--- config.mk ---
export PLATFORM = asap7
export DESIGN_NAME = morse_rx_flat
export DESIGN_NICKNAME = d
export VERILOG_FILES = /design/src/rtl/morse_rx_if.sv /design/src/rtl/morse_rx.sv /design/src/flat_wrapper.sv
export SDC_FILE = /design/constraint.sdc
export NUM_CORES = 1
export LEC_CHECK = 0
export BUFFER_PORTS_ARGS = -buffer_cell BUFx2_ASAP7_75t_R
export CORE_ASPECT_RATIO = 0.6
export CORE_MARGIN = 0.75
export CORE_UTILIZATION = 41
export CORNER = BC
export CTS_BUF_LIST = BUFx4_ASAP7_75t_R
export CTS_CLUSTER_SIZE = 28
export DETAILED_ROUTE_END_ITERATION = 16
export GPL_ROUTABILITY_DRIVEN = 0
export PLACE_DENSITY_LB_ADDON = 0.1
export SLEW_MARGIN = 20
export SYNTH_ARGS = -nofsm -noshare
export SYNTH_HDL_FRONTEND = slang
export SYNTH_SLANG_ARGS = --single-unit
--- constraint.sdc ---
# times in ps, capacitances in fF
create_clock -name clk -period 1090 [get_ports clk]
set_input_delay 218 -clock clk [delete_from_list [all_inputs] [get_ports clk]]
set_output_delay 218 -clock clk [all_outputs]
set_load 10 [all_outputs]
--- src/rtl/morse_rx_if.sv ---
// Decoded-character output channel of morse_rx: valid/ready byte stream plus
// the one-cycle overrun and code_err flags.
interface morse_rx_if;
    logic [7:0] ascii_out;
    logic       ascii_valid;
    logic       ascii_ready;
    logic       overrun;
    logic       code_err;

    modport master (output ascii_out, output ascii_valid, output overrun,
                    output code_err, input ascii_ready);
    modport slave  (input ascii_out, input ascii_valid, input overrun,
                    input code_err, output ascii_ready);
endinterface

--- src/rtl/morse_rx.sv ---
// Morse receiver: measures mark/space runs of a synchronized serial line against
// a latched unit length, decodes ITU letters/digits and queues one ASCII byte.
module morse_rx #(
    parameter int SYNC_STAGES = 2,
    parameter int MAX_ELEMS   = 6
) (
    input  logic        clk,
    input  logic        arst_n,
    input  logic [31:0] unit_len,
    input  logic        morse_in,
    morse_rx_if.master  rx
);
    typedef enum logic [1:0] {IDLE, MARK, SPACE, GAP} state_t;

    state_t                 state;
    logic [SYNC_STAGES-1:0] sync;
    logic                   m, m_d, rise, fall;
    logic [31:0]            u;
    logic [34:0]            cnt, t2, t5;
    logic [2:0]             len;
    logic [MAX_ELEMS-1:0]   bits;
    logic                   too_long;
    logic [7:0]             lut, emit_byte, out_q;
    logic                   emit_chr, emit_spc, emit, emit_err, pop;
    logic                   valid_q, overrun_q, err_q;

    function automatic logic [7:0] decode(input logic [2:0] n, input logic [7:0] p);
        case ({n, p})
            {3'd2, 8'b01}:    return 8'h41;  {3'd4, 8'b1000}:  return 8'h42;
            {3'd4, 8'b1010}:  return 8'h43;  {3'd3, 8'b100}:   return 8'h44;
            {3'd1, 8'b0}:     return 8'h45;  {3'd4, 8'b0010}:  return 8'h46;
            {3'd3, 8'b110}:   return 8'h47;  {3'd4, 8'b0000}:  return 8'h48;
            {3'd2, 8'b00}:    return 8'h49;  {3'd4, 8'b0111}:  return 8'h4A;
            {3'd3, 8'b101}:   return 8'h4B;  {3'd4, 8'b0100}:  return 8'h4C;
            {3'd2, 8'b11}:    return 8'h4D;  {3'd2, 8'b10}:    return 8'h4E;
            {3'd3, 8'b111}:   return 8'h4F;  {3'd4, 8'b0110}:  return 8'h50;
            {3'd4, 8'b1101}:  return 8'h51;  {3'd3, 8'b010}:   return 8'h52;
            {3'd3, 8'b000}:   return 8'h53;  {3'd1, 8'b1}:     return 8'h54;
            {3'd3, 8'b001}:   return 8'h55;  {3'd4, 8'b0001}:  return 8'h56;
            {3'd3, 8'b011}:   return 8'h57;  {3'd4, 8'b1001}:  return 8'h58;
            {3'd4, 8'b1011}:  return 8'h59;  {3'd4, 8'b1100}:  return 8'h5A;
            {3'd5, 8'b11111}: return 8'h30;  {3'd5, 8'b01111}: return 8'h31;
            {3'd5, 8'b00111}: return 8'h32;  {3'd5, 8'b00011}: return 8'h33;
            {3'd5, 8'b00001}: return 8'h34;  {3'd5, 8'b00000}: return 8'h35;
            {3'd5, 8'b10000}: return 8'h36;  {3'd5, 8'b11000}: return 8'h37;
            {3'd5, 8'b11100}: return 8'h38;  {3'd5, 8'b11110}: return 8'h39;
            default:          return 8'h3F;
        endcase
    endfunction

    always_comb begin
        m         = sync[SYNC_STAGES-1];
        rise      = m & ~m_d;
        fall      = ~m & m_d;
        t2        = {2'b00, u, 1'b0};
        t5        = {3'b000, u} + {1'b0, u, 2'b00};
        lut       = decode(len, 8'(bits));
        emit_chr  = (state == SPACE) && (cnt == t2);
        emit_spc  = (state == GAP) && (cnt == t5);
        emit      = emit_chr | emit_spc;
        emit_err  = emit_chr && (too_long || lut == 8'h3F);
        emit_byte = emit_spc ? 8'h20 : (too_long ? 8'h3F : lut);
        pop       = valid_q & rx.ascii_ready;
    end

    always_ff @(posedge clk) begin
        if (!arst_n) begin
            state     <= IDLE;
            sync      <= '0;
            m_d       <= 1'b0;
            u         <= 32'd1;
            cnt       <= '0;
            len       <= '0;
            bits      <= '0;
            too_long  <= 1'b0;
            out_q     <= '0;
            valid_q   <= 1'b0;
            overrun_q <= 1'b0;
            err_q     <= 1'b0;
        end else begin
            sync      <= {sync[SYNC_STAGES-2:0], morse_in};
            m_d       <= m;
            // the edge cycle is the first cycle of the new run, so cnt == run length
            cnt       <= (rise | fall) ? 35'd1 : (&cnt ? cnt : cnt + 35'd1);
            overrun_q <= 1'b0;
            err_q     <= 1'b0;

            case (state)
                IDLE: if (rise) begin
                    state <= MARK;
                    u     <= (unit_len == 32'd0) ? 32'd1 : unit_len;
                end
                MARK: if (fall) begin
                    if (len == 3'(MAX_ELEMS)) too_long <= 1'b1;
                    else begin
                        len  <= len + 3'd1;
                        bits <= {bits[MAX_ELEMS-2:0], cnt >= t2};
                    end
                    state <= SPACE;
                end
                SPACE: if (emit_chr) begin
                    len      <= '0;
                    bits     <= '0;
                    too_long <= 1'b0;
                    state    <= rise ? MARK : GAP;
                end else if (rise) state <= MARK;
                GAP: if (rise) state <= MARK;
                     else if (emit_spc) state <= IDLE;
                default: state <= IDLE;
            endcase

            if (emit) begin
                if (!valid_q || pop) begin
                    out_q   <= emit_byte;
                    valid_q <= 1'b1;
                    err_q   <= emit_err;
                end else overrun_q <= 1'b1;
            end else if (pop) valid_q <= 1'b0;
        end
    end

    assign rx.ascii_out   = out_q;
    assign rx.ascii_valid = valid_q;
    assign rx.overrun     = overrun_q;
    assign rx.code_err    = err_q;
endmodule

--- src/flat_wrapper.sv ---
// flat-port wrapper written by rule: the top's interface ports become plain ports
module morse_rx_flat 
#(
    parameter int SYNC_STAGES = 2,
    parameter int MAX_ELEMS   = 6
)
  (clk, arst_n, unit_len, morse_in, rx_ascii_out, rx_ascii_valid, rx_overrun, rx_code_err, rx_ascii_ready);
  morse_rx_if rx_i ();
  input  logic clk;
  input  logic arst_n;
  input  logic [31:0] unit_len;
  input  logic morse_in;
  output wire logic [$bits(rx_i.ascii_out)-1:0] rx_ascii_out;
  output wire logic [$bits(rx_i.ascii_valid)-1:0] rx_ascii_valid;
  output wire logic [$bits(rx_i.overrun)-1:0] rx_overrun;
  output wire logic [$bits(rx_i.code_err)-1:0] rx_code_err;
  input wire logic [$bits(rx_i.ascii_ready)-1:0] rx_ascii_ready;
  assign rx_ascii_out = rx_i.ascii_out;
  assign rx_ascii_valid = rx_i.ascii_valid;
  assign rx_overrun = rx_i.overrun;
  assign rx_code_err = rx_i.code_err;
  assign rx_i.ascii_ready = rx_ascii_ready;
  morse_rx #(.SYNC_STAGES(SYNC_STAGES), .MAX_ELEMS(MAX_ELEMS)) u_core (.clk(clk), .arst_n(arst_n), .unit_len(unit_len), .morse_in(morse_in), .rx(rx_i));
endmodule
--- asap7_excerpts/config.mk ---
# Excerpt of asap7/config.mk
# The design's config.mk overrides what is set with ?=.
export DONT_USE_CELLS          = *x1p*_ASAP7* *xp*_ASAP7*
export DONT_USE_CELLS          += SDF* ICG*
export IO_PLACER_H             ?= M4
export IO_PLACER_V             ?= M5
export PLACE_DENSITY ?= 0.60
export MIN_ROUTING_LAYER       ?= M2
export MIN_CLK_ROUTING_LAYER   ?= M4
export MAX_ROUTING_LAYER       ?= M7
--- asap7_excerpts/tech.lef ---
# Excerpt of asap7/lef/asap7_tech_1x_201209.lef
LAYER M1
  TYPE ROUTING ;
  DIRECTION VERTICAL ;
  PITCH 0.036 ;
  WIDTH 0.018 ;
END M1
LAYER M2
  TYPE ROUTING ;
  DIRECTION HORIZONTAL ;
  WIDTH 0.018 ;
  PITCH 0.045 0.036 ;
END M2
LAYER M3
  TYPE ROUTING ;
  DIRECTION VERTICAL ;
  PITCH 0.036 ;
  WIDTH 0.018 ;
END M3
LAYER M4
  TYPE ROUTING ;
  DIRECTION HORIZONTAL ;
  PITCH 0.048 ;
  WIDTH 0.024 ;
END M4
LAYER M5
  TYPE ROUTING ;
  DIRECTION VERTICAL ;
  PITCH 0.048 ;
  WIDTH 0.024 ;
END M5
LAYER M6
  TYPE ROUTING ;
  DIRECTION HORIZONTAL ;
  PITCH 0.064 ;
  WIDTH 0.032 ;
END M6
LAYER M7
  TYPE ROUTING ;
  DIRECTION VERTICAL ;
  PITCH 0.064 ;
  WIDTH 0.032 ;
  TYPE ROUTING ;
  DIRECTION VERTICAL ;
END M7
# Excerpt of asap7/lef/asap7sc7p5t_28_R_1x_220121a.lef
SITE asap7sc7p5t
  CLASS CORE ;
  SIZE 0.054 BY 0.270 ;
END asap7sc7p5t
--- asap7_excerpts/setRC.tcl ---
# Excerpt of asap7/setRC.tcl
# kohm/um and fF/um, for estimates until the routed wires are extracted.
set_layer_rc -layer M2 -resistance 4.62311E-02 -capacitance 1.84542E-01
set_layer_rc -layer M3 -resistance 3.63251E-02 -capacitance 1.53955E-01
set_layer_rc -layer M4 -resistance 2.03083E-02 -capacitance 1.89434E-01
set_layer_rc -layer M5 -resistance 1.93005E-02 -capacitance 1.71593E-01
set_layer_rc -layer M6 -resistance 1.18619E-02 -capacitance 1.76146E-01
set_layer_rc -layer M7 -resistance 1.25311E-02 -capacitance 1.47030E-01
set_wire_rc -signal -resistance 3.23151E-02 -capacitance 1.73323E-01
set_wire_rc -clock -resistance 5.13971E-02 -capacitance 1.44549E-01
--- asap7_excerpts/cells.lib ---
/* Parts of the Liberty data used for synthesis and timing (excerpt, values as in the source).
   Cells: for some kinds of gate, the type with the most instances after synthesis (run 1). Some
   cells of the worst setup path after synthesis (run 1) are included. Some of that path's arcs have
   their delay table, in full. Where several tables fit an arc's edges, the slowest sets its delay;
   tables that set no delay on this path are left out. All files have the units and conditions of
   the first. Everything else is left out. */
/* asap7/lib/NLDM/asap7sc7p5t_AO_RVT_FF_nldm_211120.lib.gz */
library (asap7sc7p5t_AO_RVT_FF_nldm_211120) {
  delay_model : table_lookup;
  capacitive_load_unit (1,ff);
  leakage_power_unit : "1pW";
  time_unit : "1ps";
  voltage_unit : "1V";
  input_threshold_pct_fall : 50;
  input_threshold_pct_rise : 50;
  nom_temperature : 0;
  nom_voltage : 0.77;
  output_threshold_pct_fall : 50;
  output_threshold_pct_rise : 50;
  slew_lower_threshold_pct_fall : 10;
  slew_lower_threshold_pct_rise : 10;
  slew_upper_threshold_pct_fall : 90;
  slew_upper_threshold_pct_rise : 90;
  operating_conditions (PVT_0P77V_0C) {
    process : 1;
    temperature : 0;
    voltage : 0.77;
  }
  lu_table_template (delay_template_7x7_x1) {
    variable_1 : input_net_transition;
    variable_2 : total_output_net_capacitance;
  }
  cell (AO21x1_ASAP7_75t_R) {
    area : 0.08748;
    pin (Y) {
      direction : output;
      function : "(A1 * A2) + (B)";
      timing () {
        related_pin : "A2";
        timing_sense : positive_unate;
        timing_type : combinational;
        cell_fall (delay_template_7x7_x1) {
          index_1 ("5, 10, 20, 40, 80, 160, 320");
          index_2 ("0.72, 1.44, 2.88, 5.76, 11.52, 23.04, 46.08");
          values ( \
            "13.5205, 15.6911, 19.4653, 26.3651, 39.7711, 66.3741, 119.53", \
            "14.8948, 17.0571, 20.8193, 27.7271, 41.1169, 67.7302, 120.902", \
            "17.4909, 19.6835, 23.4778, 30.3877, 43.7983, 70.4115, 123.585", \
            "21.1703, 23.4258, 27.2584, 34.3194, 47.8001, 74.4034, 127.569", \
            "26.5069, 28.8672, 32.8303, 39.9146, 53.4545, 80.2446, 133.423", \
            "34.1768, 36.7735, 40.9373, 48.097, 61.5962, 88.3598, 141.811", \
            "45.7735, 48.6897, 53.2838, 60.7222, 74.4077, 100.927, 154.238" \
          );
        }
      }
    }
    pin (A1) {
      direction : input;
      capacitance : 0.620008;
    }
    pin (A2) {
      direction : input;
      capacitance : 0.634173;
    }
    pin (B) {
      direction : input;
      capacitance : 0.634463;
    }
  }
}
/* asap7/lib/NLDM/asap7sc7p5t_INVBUF_RVT_FF_nldm_220122.lib.gz */
library (asap7sc7p5t_INVBUF_RVT_FF_nldm_211120) {
  lu_table_template (delay_template_7x7_x1) {
    variable_1 : input_net_transition;
    variable_2 : total_output_net_capacitance;
  }
  cell (BUFx6f_ASAP7_75t_R) {
    area : 0.1458;
    pin (Y) {
      direction : output;
      function : "A";
      timing () {
        related_pin : "A";
        timing_sense : positive_unate;
        timing_type : combinational;
        cell_fall (delay_template_7x7_x1) {
          index_1 ("5, 10, 20, 40, 80, 160, 320");
          index_2 ("2.88, 5.76, 11.52, 23.04, 46.08, 92.16, 184.32");
          values ( \
            "11.6621, 13.293, 16.0337, 20.8956, 30.1405, 48.369, 84.7359", \
            "13.3651, 14.9841, 17.745, 22.5971, 31.841, 50.0699, 86.4332", \
            "16.4406, 18.0847, 20.795, 25.6444, 34.9128, 53.1437, 89.5148", \
            "20.8547, 22.59, 25.426, 30.38, 39.6808, 57.9089, 94.2168", \
            "27.0463, 28.9333, 31.9833, 37.1106, 46.4456, 64.7215, 101.006", \
            "35.7222, 37.8226, 41.1084, 46.4533, 55.8543, 74.0139, 110.301", \
            "48.2373, 50.5824, 54.2681, 60.1279, 69.7688, 87.9994, 124.265" \
          );
        }
      }
    }
    pin (A) {
      direction : input;
      capacitance : 1.33316;
    }
  }
  cell (INVx1_ASAP7_75t_R) {
    area : 0.04374;
    leakage_power () {
      value : 32.6162;
    }
    pin (Y) {
      direction : output;
      function : "!A";
    }
    pin (A) {
      direction : input;
      capacitance : 0.683716;
    }
  }
}
/* asap7/lib/NLDM/asap7sc7p5t_OA_RVT_FF_nldm_211120.lib.gz */
library (asap7sc7p5t_OA_RVT_FF_nldm_211120) {
  lu_table_template (delay_template_7x7_x1) {
    variable_1 : input_net_transition;
    variable_2 : total_output_net_capacitance;
  }
  cell (OA211x2_ASAP7_75t_R) {
    area : 0.11664;
    pin (Y) {
      direction : output;
      function : "(A1 * B * C) + (A2 * B * C)";
      timing () {
        related_pin : "B";
        timing_sense : positive_unate;
        timing_type : combinational;
        when : "(A1 * A2 * C)";
        cell_fall (delay_template_7x7_x1) {
          index_1 ("5, 10, 20, 40, 80, 160, 320");
          index_2 ("1.44, 2.88, 5.76, 11.52, 23.04, 46.08, 92.16");
          values ( \
            "25.5709, 28.4498, 33.0229, 40.6906, 54.6497, 81.6411, 135.344", \
            "27.1545, 30.0301, 34.6137, 42.2793, 56.2518, 83.2508, 136.919", \
            "30.2822, 33.1619, 37.7473, 45.4664, 59.4371, 86.4662, 140.152", \
            "37.2423, 40.0897, 44.6696, 52.339, 66.1468, 93.1346, 146.809", \
            "48.6831, 51.7503, 56.5542, 64.3494, 78.3568, 105.297, 158.872", \
            "65.2794, 68.6959, 73.9071, 82.1731, 96.3258, 123.216, 176.919", \
            "90.0987, 93.9446, 99.7867, 108.586, 123.282, 150.49, 204.032" \
          );
        }
      }
    }
    pin (A1) {
      direction : input;
      capacitance : 0.541166;
    }
    pin (A2) {
      direction : input;
      capacitance : 0.570419;
    }
    pin (B) {
      direction : input;
      capacitance : 0.437017;
    }
    pin (C) {
      direction : input;
      capacitance : 0.447261;
    }
  }
}
/* asap7/lib/NLDM/asap7sc7p5t_SIMPLE_RVT_FF_nldm_211120.lib.gz */
library (asap7sc7p5t_SIMPLE_RVT_FF_nldm_250407) {
  cell (OR3x1_ASAP7_75t_R) {
    area : 0.08748;
    cell_leakage_power : 72.8067;
    leakage_power () {
      value : 72.8067;
    }
    pin (Y) {
      direction : output;
      function : "(A) + (B) + (C)";
    }
    pin (A) {
      direction : input;
      capacitance : 0.653695;
    }
    pin (B) {
      direction : input;
      capacitance : 0.613187;
    }
    pin (C) {
      direction : input;
      capacitance : 0.646268;
    }
  }
  cell (XNOR2x2_ASAP7_75t_R) {
    area : 0.16038;
    cell_leakage_power : 154.365;
    leakage_power () {
      value : 154.365;
    }
    pin (Y) {
      direction : output;
      function : "(A * B) + (!A * !B)";
    }
    pin (A) {
      direction : input;
      capacitance : 1.08224;
    }
    pin (B) {
      direction : input;
      capacitance : 1.01434;
    }
  }
}
=== Cells and area after synthesis (run 1), for the excerpt's cell types ===
{| class="wikitable"
|+ Instances and area
! library cell !! count !! total area (um2)
|-
| XNOR2x2 || 101 || 16.198
|-
| OR3x1 || 94 || 8.223
|-
| INVx1 || 93 || 4.068
|-
| AO21x1 || 85 || 7.436
|-
| OA211x2 || 55 || 6.415
|-
| BUFx6f || 6 || 0.875
|-
| other types (38) || 742 || 94.143
|-
| total || 1,176 || 137.358
|}

=== Slew, load and delay along the worst setup path after synthesis (run 1) ===
No wires, ideal clock.

* Path kind: register -> register
* Clock arrival at the launching flip-flop: 0.0 ps

{| class="wikitable"
|+ Arc by arc
! library cell !! pins !! edges !! input slew (ps) !! load capacitance (fF) !! cell delay (ps)
|-
| DFFHQNx1 || CLK -> QN || rise -> fall || 0.0 || 5.30 || 47.5
|-
| BUFx6f || A -> Y || fall -> fall || 36.1 || 7.62 || 22.6
|-
| OA22x2 || A1 -> Y || fall -> fall || 10.9 || 1.20 || 18.5
|-
| OR4x1 || D -> Y || fall -> fall || 8.5 || 0.86 || 26.6
|-
| OA211x2 || B -> Y || fall -> fall || 10.7 || 0.69 || 25.9
|-
| BUFx3 || A -> Y || fall -> fall || 9.4 || 5.61 || 17.8
|-
| OR4x1 || C -> Y || fall -> fall || 12.5 || 1.84 || 30.5
|-
| AO21x1 || A2 -> Y || fall -> fall || 15.8 || 4.26 || 25.7
|-
| NAND3x1 || A -> Y || fall -> rise || 23.8 || 2.36 || 17.6
|-
| OA221x2 || C -> Y || rise -> rise || 25.5 || 1.04 || 19.6
|-
| AND5x2 || D -> Y || rise -> rise || 7.7 || 1.03 || 28.8
|-
| AND5x2 || E -> Y || rise -> rise || 11.0 || 6.02 || 37.2
|-
| OR3x1 || C -> Y || rise -> rise || 25.5 || 0.45 || 14.8
|-
| OA211x2 || C -> Y || rise -> rise || 6.8 || 0.62 || 18.8
|}

* Arrival: 351.9 ps
* Required time: 1,074.7 ps
* Setup slack: 722.8 ps

==> results.cfg, run 1 <==
[outcome]
outcome = finished, final reports clean

[synthesis]
synth_cells = 1176
yosysSeqAreaShare = 0.195
synth.distinct_cells = 44
synth_top_cell_by_area = DFFHQNx1
async_flop_share = 0
synthFlopType = DFFHQNx1
syn_nets = 1213
netlist.area_leader.share = 0.195
synth_area_per_cell_um2 = 0.117
synth_seq_cells = 92
synth_warnings = 1
netlist_area_um2 = 137
synth_area_leaders = DFFHQNx1 20%, XNOR2x2 12%, OR3x1 6.0%, NAND2x1 5.7%, AO21x1 5.4%

[global_routing]
grt_pass1_wl_mm = 5.13
grt_use_total = 0.103
overflow = 0
grt_max_degree = 64
first_global_vias = 9337

[power]
vdd_drop_max_uv = 767
power.leakage_nw = 98.1
p_per_area_nw_per_um2 = 2120

[floorplanning]
ios = 47
row_count = 52
die_area_um2 = 394
die_h_um = 15.7
core_um2 = 331
die_width_um = 25.1
start_util = 0.415

[worst_setup_path]
path_cells = OA211x2 > AO21x1 > AO221x1 > OR4x1 > NAND3x1 > OA21x2 > AND5x2 > AND5x2 > AND5x2 > OR3x1 > OA211x2
path_max_fanout = 19
timing_worst_setup_path_type = register to register
rr_worst_depth = 11
critPathLaunchType = register
reg2reg_to = u_core.rx.ascii_out[5]
critPathRequiredTime_ps = 1137
cp-end-kind = register
rrSetupSlack_ps = 677
cp_num_buf_inv = 0
timing.rr.start = u_core.u[9]
critPathArrivalTime_ps = 459
path_delay_family = simple AND/OR/NAND/NOR gates
critical-path-max-stage-delay_ps = 81
crit_path_frequent_cell = AND5x2
cpMaxStageDelayCell = DFFHQNx1

[cells_and_area]
drive_gt1_frac = 0.352
nNetsFinal = 1174
fin_util = 0.419
regArea_um2 = 26.8
syn_to_final_growth_pct = 0.955
diodes = 0
multi_input_area_um2 = 98.8
fillers = 1728

[worst_hold_path]
holdCritStartpoint = u_core.sync[0]
min_delay_path_depth = 1
min_path_type = register to register
holdPathEnd = u_core.sync[1]

[job]
cap_violations = 0

[clock_network]
cts_root_buf = BUFx4
post_cts_resized = 0
cts_buffers = 9
cts_tree = done
post-cts-setup-buffers = 0
cts_sinks = 92
clk_latency_ps = 54
h-tree-depth = 3
cts.path.max_buffers = 2
clk_pin_slew_ps = 23
cts_hold_buffers = 0

[timing]
rsz0062_at_grt = no
relSlewSlack = 0.544
hold_violations = 0
tns_ps = 0
tightest_slew_ps = 146
finalCriticalPeriod_ps = 413
period_share = 0.379
skew_ps = 4.32
setup_viol = 0
drv_slew = 0
fmax_ghz = 2.42

[routing]
totalWireLength_mm = 3.40
vias = 10994
drc = 0
postRouteAntennaNets = 0
via_per_inst = 8.82
routedWlPerCell_um = 2.73
drt_iter0_drc = 330
dr.pass1.iters = 4

[place]
port_buffers = 45
dpl.hpwl_mm = 2.64
-- routing by layer --
layer,track usage,vias up,wire (um)
M1,-,4159,-
M2,0.298,6137,1730
M3,0.161,642,1320
M4,0.0322,56,311
M5,0.0152,0,41
M6,0,0,0
M7,0,-,0
-- stage by stage --
step | area, um^2 | total power [mW] | std cells | setup WS, ps | hold slack, ps
final | 139 | 0.294 | 1246 | 677 | 34.2
after global routing | 139 | 0.303 | 1246 | 668 | 36.5
after CTS | 138 | 0.295 | 1244 | 678 | 34.1
after detailed placement | 136 | 0.223 | 1228 | 650 | 33.1
after global placement | 136 | 0.223 | 1228 | 652 | 34.3
after floorplan | 137 | 0.215 | 1176 | 723 | 32.8
-- cells by family after synthesis --
kind of cell               after synthesis  share of synthesized area
other                                    1                   0.000318
buffers and inverters                  190                     0.0850
AOI/OAI and AO/OA                      306                      0.256
DFF                                     92                      0.195
and+or+nand+nor                        451                      0.309
xor gates and xnor gates               114                      0.133
adders and majority gates               22                     0.0215
-- cells in the mapped netlist, types with 2 or more instances --
library cell and number:
XNOR2x2 101, OR3x1 94, INVx1 93, DFFHQNx1 92, NAND2x1 89, BUFx2 86
AO21x1 85, AND3x1 59, OA211x2 55, OA21x2 47, AND2x2 42, OR2x2 36
AND4x1 32, OR4x1 28, NOR2x1 27, AO32x1 24, AO22x1 23, MAJx2 21
OAI21x1 21, AND5x1 17, AOI21x1 14, OR5x1 14, XOR2x2 12, AO221x1 11
BUFx6f 6, OA31x2 5, AO222x2 4, BUFx3 4, NAND3x1 4, OR4x2 4
AND5x2 3, AO211x2 3, AOI211x1 3, AO31x2 2, AOI221x1 2, AOI22x1 2
NOR3x1 2, OA22x2 2, OAI22x1 2
-- where the power goes --
| part | leakage [nW] | internal [mW] | switching (mW) |
|---|---|---|---|
| clock network | 1.14 | 0.0242 | 0.0512 |
| registers | 15.1 | 0.130 | 0.0132 |
| logic | 81.9 | 0.0428 | 0.0322 |
-- worst max-delay path by stage --
stage | from | to | slack, ps | cells past startpoint
6_report | u_core.u[9] | u_core.rx.ascii_out[5] | 677 | 11
5_1_grt | u_core.u[9] | u_core.rx.ascii_out[5] | 668 | 11
4_1_cts | u_core.u[9] | u_core.rx.ascii_out[5] | 678 | 11
3_5_place_dp | arst_n | u_core.rx.ascii_out[6] | 650 | 4
3_3_place_gp | arst_n | u_core.rx.ascii_out[6] | 652 | 4
2_1_floorplan | u_core.u[3] | u_core.rx.ascii_out[5] | 723 | 13
-- layout make-up --
type                       instances  share of cell area
multi-input combinational        893               0.713
sequential                        92               0.193
inverter                          93              0.0293
timing repair buffer              47              0.0283
tap                              104              0.0219
clock inverter                     7             0.00747
clock buffer                       9             0.00662
tie                                1            0.000315
-- worst reg2reg max path, delay by kind of cell (launching register included) --
family	cells	stage delay, ps
AO/OA/AOI/OAI	5	151
flip-flops	1	81
AND/OR/NAND/NOR	6	175
-- cell usage in the layout (no fill, tap or decap), types with 42 or more instances in the layout --
cell and n:
AND3x1 59, BUFx2 45, OA21x2 47, NAND2x1 89, OA211x2 55, INVx1 93, DFFHQNx1 92, OR3x1 94
AO21x1 85, AND2x2 42, XNOR2x2 101
-- flip-flops by register name (all words and copies together), names as in the netlist --
name                   flops
u_core.rx.ascii_valid      1
u_core.m_d                 1
u_core.len                 3
u_core.sync                2
u_core.cnt                35
u_core.state               2
u_core.bits                6
u_core.too_long            1
u_core.rx.code_err         1
u_core.rx.ascii_out        7
u_core.rx.overrun          1
u_core.u                  32
Note: power is estimated with default switching activity, not from simulation.
==> inputs of run 2 (changes only) <==
==> constraint.sdc (replaced) <==
# times in ps, capacitances in fF
create_clock -name clk -period 380 [get_ports clk]
set_input_delay 76 -clock clk [delete_from_list [all_inputs] [get_ports clk]]
set_output_delay 76 -clock clk [all_outputs]
set_load 10 [all_outputs]
==> run 2 against run 1 <==
First-iteration DRC count shrank 18%; total power grew to 2.9 times the previous value; critical path depth up 2; die area is the same; clock power rose to 2.7 times the previous value; via count rose by 3.4%; final area is 3.9% higher; critical path type unchanged; critical endpoint is now u_core.rx.ascii_out[2].
==> results.cfg, run 2 (synthesis gave the netlist of run 1 again) <==
[routing]
vias = 11369
drt_iter0_drc = 272
postRouteAntennaNets = 0
dr_wl_m4_um = 403
wl_m2_mm = 1.86
totalWireLength_mm = 3.64
drc = 0
dr.pass1.iters = 4
wl_m3_mm = 1.34
routedWlPerCell_um = 2.78
via_per_inst = 8.69

[power]
clkPwrFrac = 0.241
p_per_area_nw_per_um2 = 5890
swShare = 0.319
p_seq_frac = 0.458
power_frac_comb = 0.300
power.leakage_nw = 107
intPower_uw = 577
vdd_drop_max_uv = 1840
p_switching_uw = 270

[timing]
period_share = 0.983
skew_ps = 4.10
drv_slew = 0
relSlewSlack = 0.541
tightest_slew_ps = 147
setup_viol = 0
whs_ps = 32.6
rsz0062_at_grt = no
finalCriticalPeriod_ps = 373
hold_violations = 0
fmax_ghz = 2.68

[outcome]
outcome = finished, final reports clean

[floorplanning]
core_um2 = 331
start_util = 0.415
die_area_um2 = 394
ios = 47
die_width_um = 25.1
row_count = 52
die_h_um = 15.7

[worst_setup_path]
crit_cells = 13
path_delay_family = simple AND/OR/NAND/NOR gates
critPathArrivalTime_ps = 418
cpMaxStageDelayCell = DFFHQNx1
timing_worst_setup_path_type = register to register
cp-end-kind = register
critical-path-max-stage-delay_ps = 41
critPathRequiredTime_ps = 424
cp_num_buf_inv = 2
path_max_fanout = 14
path_cells = BUFx6f > XNOR2x2 > OR4x1 > OA211x2 > BUFx6f > OR5x1 > AND3x1 > OR4x1 > AND2x2 > AND5x1 > AND5x2 > OR4x2 > NAND2x1
critPathLaunchType = register
rr_worst_depth = 13

[global_routing]
overflow = 0
first_global_vias = 9520
grt_use_total = 0.110
grt_max_degree = 42
grt_pass1_wl_mm = 5.39

[clock_network]
h-tree-depth = 3
clk_latency_ps = 53
cts_root_buf = BUFx4
cts_sinks = 92
cts_hold_buffers = 0
clk_pin_slew_ps = 21
cts.path.max_buffers = 2
cts_buffers = 9
cts_tree = done

[worst_hold_path]
min_delay_path_depth = 2
min_path_type = input port to register

[cells_and_area]
design_area_um2 = 144
syn_to_final_growth_pct = 4.85
diodes = 0
top_register = u_core.cnt
nNetsFinal = 1238
drive_gt1_frac = 0.387
fillers = 1825
mostFrequentLayoutCells = 101 x XNOR2x2, 94 x OR3x1, 93 x INVx1, 91 x DFFHQNx1, 89 x NAND2x1
largest_register_ffs = 35
layout_commonest_cell = XNOR2x2

[place]
port_buffers = 45
dpl.hpwl_mm = 2.91
placed_area_um2 = 142

[job]
cap_violations = 0
[run 2: cell count changes in the layout (fill, tap and decap cells not counted)]
cell | before | now
BUFx16f | 2 | 0
BUFx3 | 0 | 53
BUFx4 | 9 | 10
BUFx6f | 0 | 13
CKINVDCx5p33 | 1 | 0
CKINVDCx6p67 | 1 | 0
DFFHQNx1 | 92 | 91
DFFHQNx2 | 0 | 1
INVx3 | 2 | 1
INVx4 | 0 | 1
[run 2: timing repair]
action                                  in CTS  in global routing
endpoints found under the setup margin       0                  2
gates resized for setup                      0                  1
setup buffers                                0                  2
[run 2: through the flow]
step	TNS, ps	worst slack [ps]	cells	power (mW)	util
floorplan	0	12.8	1176	0.616	-
global placement	0	3.18	1292	0.656	0.430
detailed placement	-0.766	-0.766	1292	0.656	0.430
CTS	0	1.44	1307	0.853	0.434
global route	0	0.957	1309	0.876	0.435
finish	0	6.60	1309	0.848	0.435
[run 2: power groups by stage]
stage               clock (mW)  sequential, mW  combinational (mW)
finish                   0.205           0.388               0.255
global route             0.222           0.390               0.264
global placement             0           0.403               0.253
floorplan                    0           0.394               0.221
CTS                      0.211           0.388               0.253
detailed placement           0           0.403               0.253
[run 2: worst paths after layout]
kind / slack (ps) / end / from
worst max-delay path: 7 / u_core.rx.ascii_out[2] / u_core.u[7]
worst min-delay path: 33 / u_core.sync[0] / morse_in
worst max register to register: 7 / u_core.rx.ascii_out[2] / u_core.u[7]
worst min register to register: 34 / u_core.sync[1] / u_core.sync[0]
[run 2: layer usage]
| layer | part of all wire | track usage | up-vias |
|---|---|---|---|
| M1 | - | - | 4286 |
| M2 | 0.51 | 0.330 | 6311 |
| M3 | 0.37 | 0.162 | 721 |
| M4 | 0.11 | 0.0370 | 49 |
| M5 | 0.0093 | 0.0128 | 2 |
| M6 | 0.00082 | 0 | 0 |
| M7 | 0 | 0 | - |
[run 2: area by class of cell]
cell class / instances / area [um^2] / share of cell area
sequential: 92 / 26.8 / 0.186
tie: 1 / 0.0437 / 0.000304
clock inverter: 5 / 0.379 / 0.00263
tap: 104 / 3.03 / 0.0211
multi-input combinational: 893 / 98.8 / 0.686
timing repair buffer: 111 / 9.81 / 0.0681
clock buffer: 10 / 1.02 / 0.00709
inverter: 93 / 4.07 / 0.0282
==> inputs of run 3 (changes only) <==
--- a/config.mk
+++ b/config.mk
@@ -5,6 +5,7 @@
 export SDC_FILE = /design/constraint.sdc
 export NUM_CORES = 1
 export LEC_CHECK = 0
+export ABC_AREA = 1
 export BUFFER_PORTS_ARGS = -buffer_cell BUFx2_ASAP7_75t_R
 export CORE_ASPECT_RATIO = 0.6
 export CORE_MARGIN = 0.75
@@ -15,6 +16,7 @@
 export DETAILED_ROUTE_END_ITERATION = 16
 export GPL_ROUTABILITY_DRIVEN = 0
 export PLACE_DENSITY_LB_ADDON = 0.1
+export SETUP_SLACK_MARGIN = 20.0
 export SLEW_MARGIN = 20
 export SYNTH_ARGS = -nofsm -noshare
 export SYNTH_HDL_FRONTEND = slang
==> run 3 against run 2 <==
Synthesized area fell by 0.74%; global-route usage shrank 0.64 points; worst setup slack improved by 23 ps; maximum frequency rose by 6.4%; sequential power increased by 3%; first-iteration DRC count fell by 55%; core utilization decreased by 0.32 points; routed wire length down 8.4%; synthesized cell count up 3.2%; largest cell class unchanged; highest routed layer is now M5.
==> results.cfg, run 3 <==
[cells_and_area]
largest_register_ffs = 35
layout_commonest_cell = NOR2x1
nNetsFinal = 1283
drive_gt1_frac = 0.291
fillers = 1719
diodes = 0
regArea_um2 = 26.9
syn_to_final_growth_pct = 4.37
multi_input_area_um2 = 97.1
top_register = u_core.cnt
mostFrequentLayoutCells = 170 x NOR2x1, 164 x INVx1, 137 x NAND2x1, 87 x DFFHQNx1, 77 x OA21x2

[routing]
via_per_inst = 7.54
routedWlPerCell_um = 2.46
vias = 10211
postRouteAntennaNets = 0
drc = 0
totalWireLength_mm = 3.33
dr.pass1.iters = 3
drt_iter0_drc = 123

[power]
swShare = 0.360
clkPwrFrac = 0.256
intPower_uw = 577
p_switching_uw = 324
vdd_drop_max_uv = 2330
p_per_area_nw_per_um2 = 6330
power_frac_comb = 0.301
power.leakage_nw = 100
p_seq_frac = 0.443

[global_routing]
use_m2 = 0.303
overflow = 0
use_m4 = 0.0332
grt.m3_usage = 0.160
grt_pass1_wl_mm = 4.93
first_global_vias = 8642
grt_max_degree = 47
grt_busiest_layer = M2
grt_use_total = 0.104

[synthesis]
synth_seq_cells = 92
synth-compound-area-share = 0.224
netlist.area_leader.share = 0.197
syn_nets = 1251
synth_area_leaders = DFFHQNx1 20%, NOR2x1 11%, NAND2x1 8.8%, XOR2x2 7.3%, OA21x2 5.8%
yosysSeqAreaShare = 0.197
synth.distinct_cells = 42
synth_xor_area_frac = 0.132
synth_cells = 1214
async_flop_share = 0
synthFlopType = DFFHQNx1
yosysMostFrequentCell = NOR2x1
synth_area_per_cell_um2 = 0.112
synthTopCellsByCount = 170 x NOR2x1, 164 x INVx1, 137 x NAND2x1
synth_fa_ha_area_frac = 0.0150
netlist_area_um2 = 136
synth_warnings = 1
synth_top_cell_by_area = DFFHQNx1
synth_comb_area_leader = simple AND/OR/NAND/NOR gates
yosys.area_share.simple = 0.342

[timing]
relSlewSlack = 0.655
finalCriticalPeriod_ps = 351
tightest_slew_ps = 111
whs_ps = 33.1
setup_viol = 0
period_share = 0.923
drv_slew = 0
skew_ps = 4.27
tns_ps = 0
rsz0062_at_grt = no
hold_violations = 0
fmax_ghz = 2.85

[clock_network]
post-cts-setup-buffers = 0
post_cts_resized = 0
cts_root_buf = BUFx4
h-tree-depth = 3
clk_latency_ps = 54
cts.path.max_buffers = 2
cts_sinks = 92
clk_pin_slew_ps = 24
cts_buffers = 9
cts_hold_buffers = 0
cts_tree = done

[floorplanning]
die_area_um2 = 391
core_um2 = 330
row_count = 52
ios = 47
start_util = 0.413
die_h_um = 15.6
die_width_um = 25.0

[job]
cap_violations = 0

[worst_setup_path]
critPathArrivalTime_ps = 393
crit_start = u_core.u[5]
path_max_fanout = 10
cp-end-kind = register
timing_worst_setup_path_type = register to register
critPathRequiredTime_ps = 422
timing.rr.start = u_core.u[5]
critPathLaunchType = register

[place]
dpl.hpwl_mm = 2.77
port_buffers = 45

[worst_hold_path]
min_path_type = input port to register
holdCritStartpoint = morse_in

[outcome]
outcome = finished, final reports clean
==> run 3: cell types whose count changed after synthesis, sizes merged, moves of 38 or more <==
cell and change:
NOR2 +148, OR3 -91, INV +77, NAND2 +55, XNOR2 -55, XOR2 +52, AOI21 +49, BUF -47
OA211 -41, OAI21 +39, AO21 -38
==> run 3: cells by family after synthesis <==
logic type,after synthesis
adder cells (fa/ha/maj),15
AO/OA/AOI/OAI,277
AND/OR/NAND/NOR,498
other,1
flip-flops,92
buffers and inverters,220
XOR/XNOR,111
==> run 3: power by group through the flow <==
stage / sequential [mW] / clock, mW / combinational, mW
3_5_place_dp: 0.414 / 0 / 0.270
6_report: 0.400 / 0.231 / 0.271
2_1_floorplan: 0.401 / 0 / 0.251
5_1_grt: 0.401 / 0.246 / 0.281
4_1_cts: 0.399 / 0.235 / 0.271
3_3_place_gp: 0.414 / 0 / 0.271
==> run 3: cell type report <==
| class | count | area share |
|---|---|---|
| Multi-Input combinational cell | 901 | 0.682 |
| Sequential cell | 92 | 0.189 |
| Inverter | 170 | 0.0529 |
| Timing Repair Buffer | 71 | 0.0394 |
| Tap cell | 104 | 0.0213 |
| Clock inverter | 7 | 0.00809 |
| Clock buffer | 9 | 0.00645 |
| Tie cell | 1 | 0.000307 |
==> run 3: routing by layer <==
metal  vias to the layer above  wire [um]
M7                           -          0
M6                           0          0
M5                           0         42
M4                          54        318
M3                         575       1290
M2                        5594       1680
M1                        3988          -
==> run 3: critical path, stage by stage, from the launching register on <==
cell and delay [ps]:
DFFHQNx1 73, NOR2x1 25, AOI21x1 19, INVx1 14, AOI21x1 20, OAI21x1 20, OAI21x1 19, AOI21x1 16
OAI21x1 12, XOR2x2 26, NOR2x1 11, NAND2x1 15, OAI21x1 17, OAI21x1 23, NAND2x1 12, AOI21x1 10
==> run 3: metrics by stage <==
step | utilization | setup WS, ps | power, mW | cells | instance area (um^2)
global route | 0.431 | 20.4 | 0.928 | 1355 | 142
global placement | 0.425 | 33.2 | 0.685 | 1339 | 140
CTS | 0.431 | 30.5 | 0.905 | 1355 | 142
detailed placement | 0.425 | 31.4 | 0.684 | 1339 | 140
finish | 0.431 | 29.2 | 0.901 | 1355 | 142
floorplan | - | 54.1 | 0.651 | 1214 | 136
==> run 3: path summary, 6_finish.rpt <==
check / slack (ps) / end / cells past startpoint
worst max-delay path: 29 / u_core.rx.ascii_out[6] / 15
worst min-delay path: 33 / u_core.sync[0] / 2
worst max register to register: 29 / u_core.rx.ascii_out[6] / 15
worst min register to register: 34 / u_core.sync[1] / 1
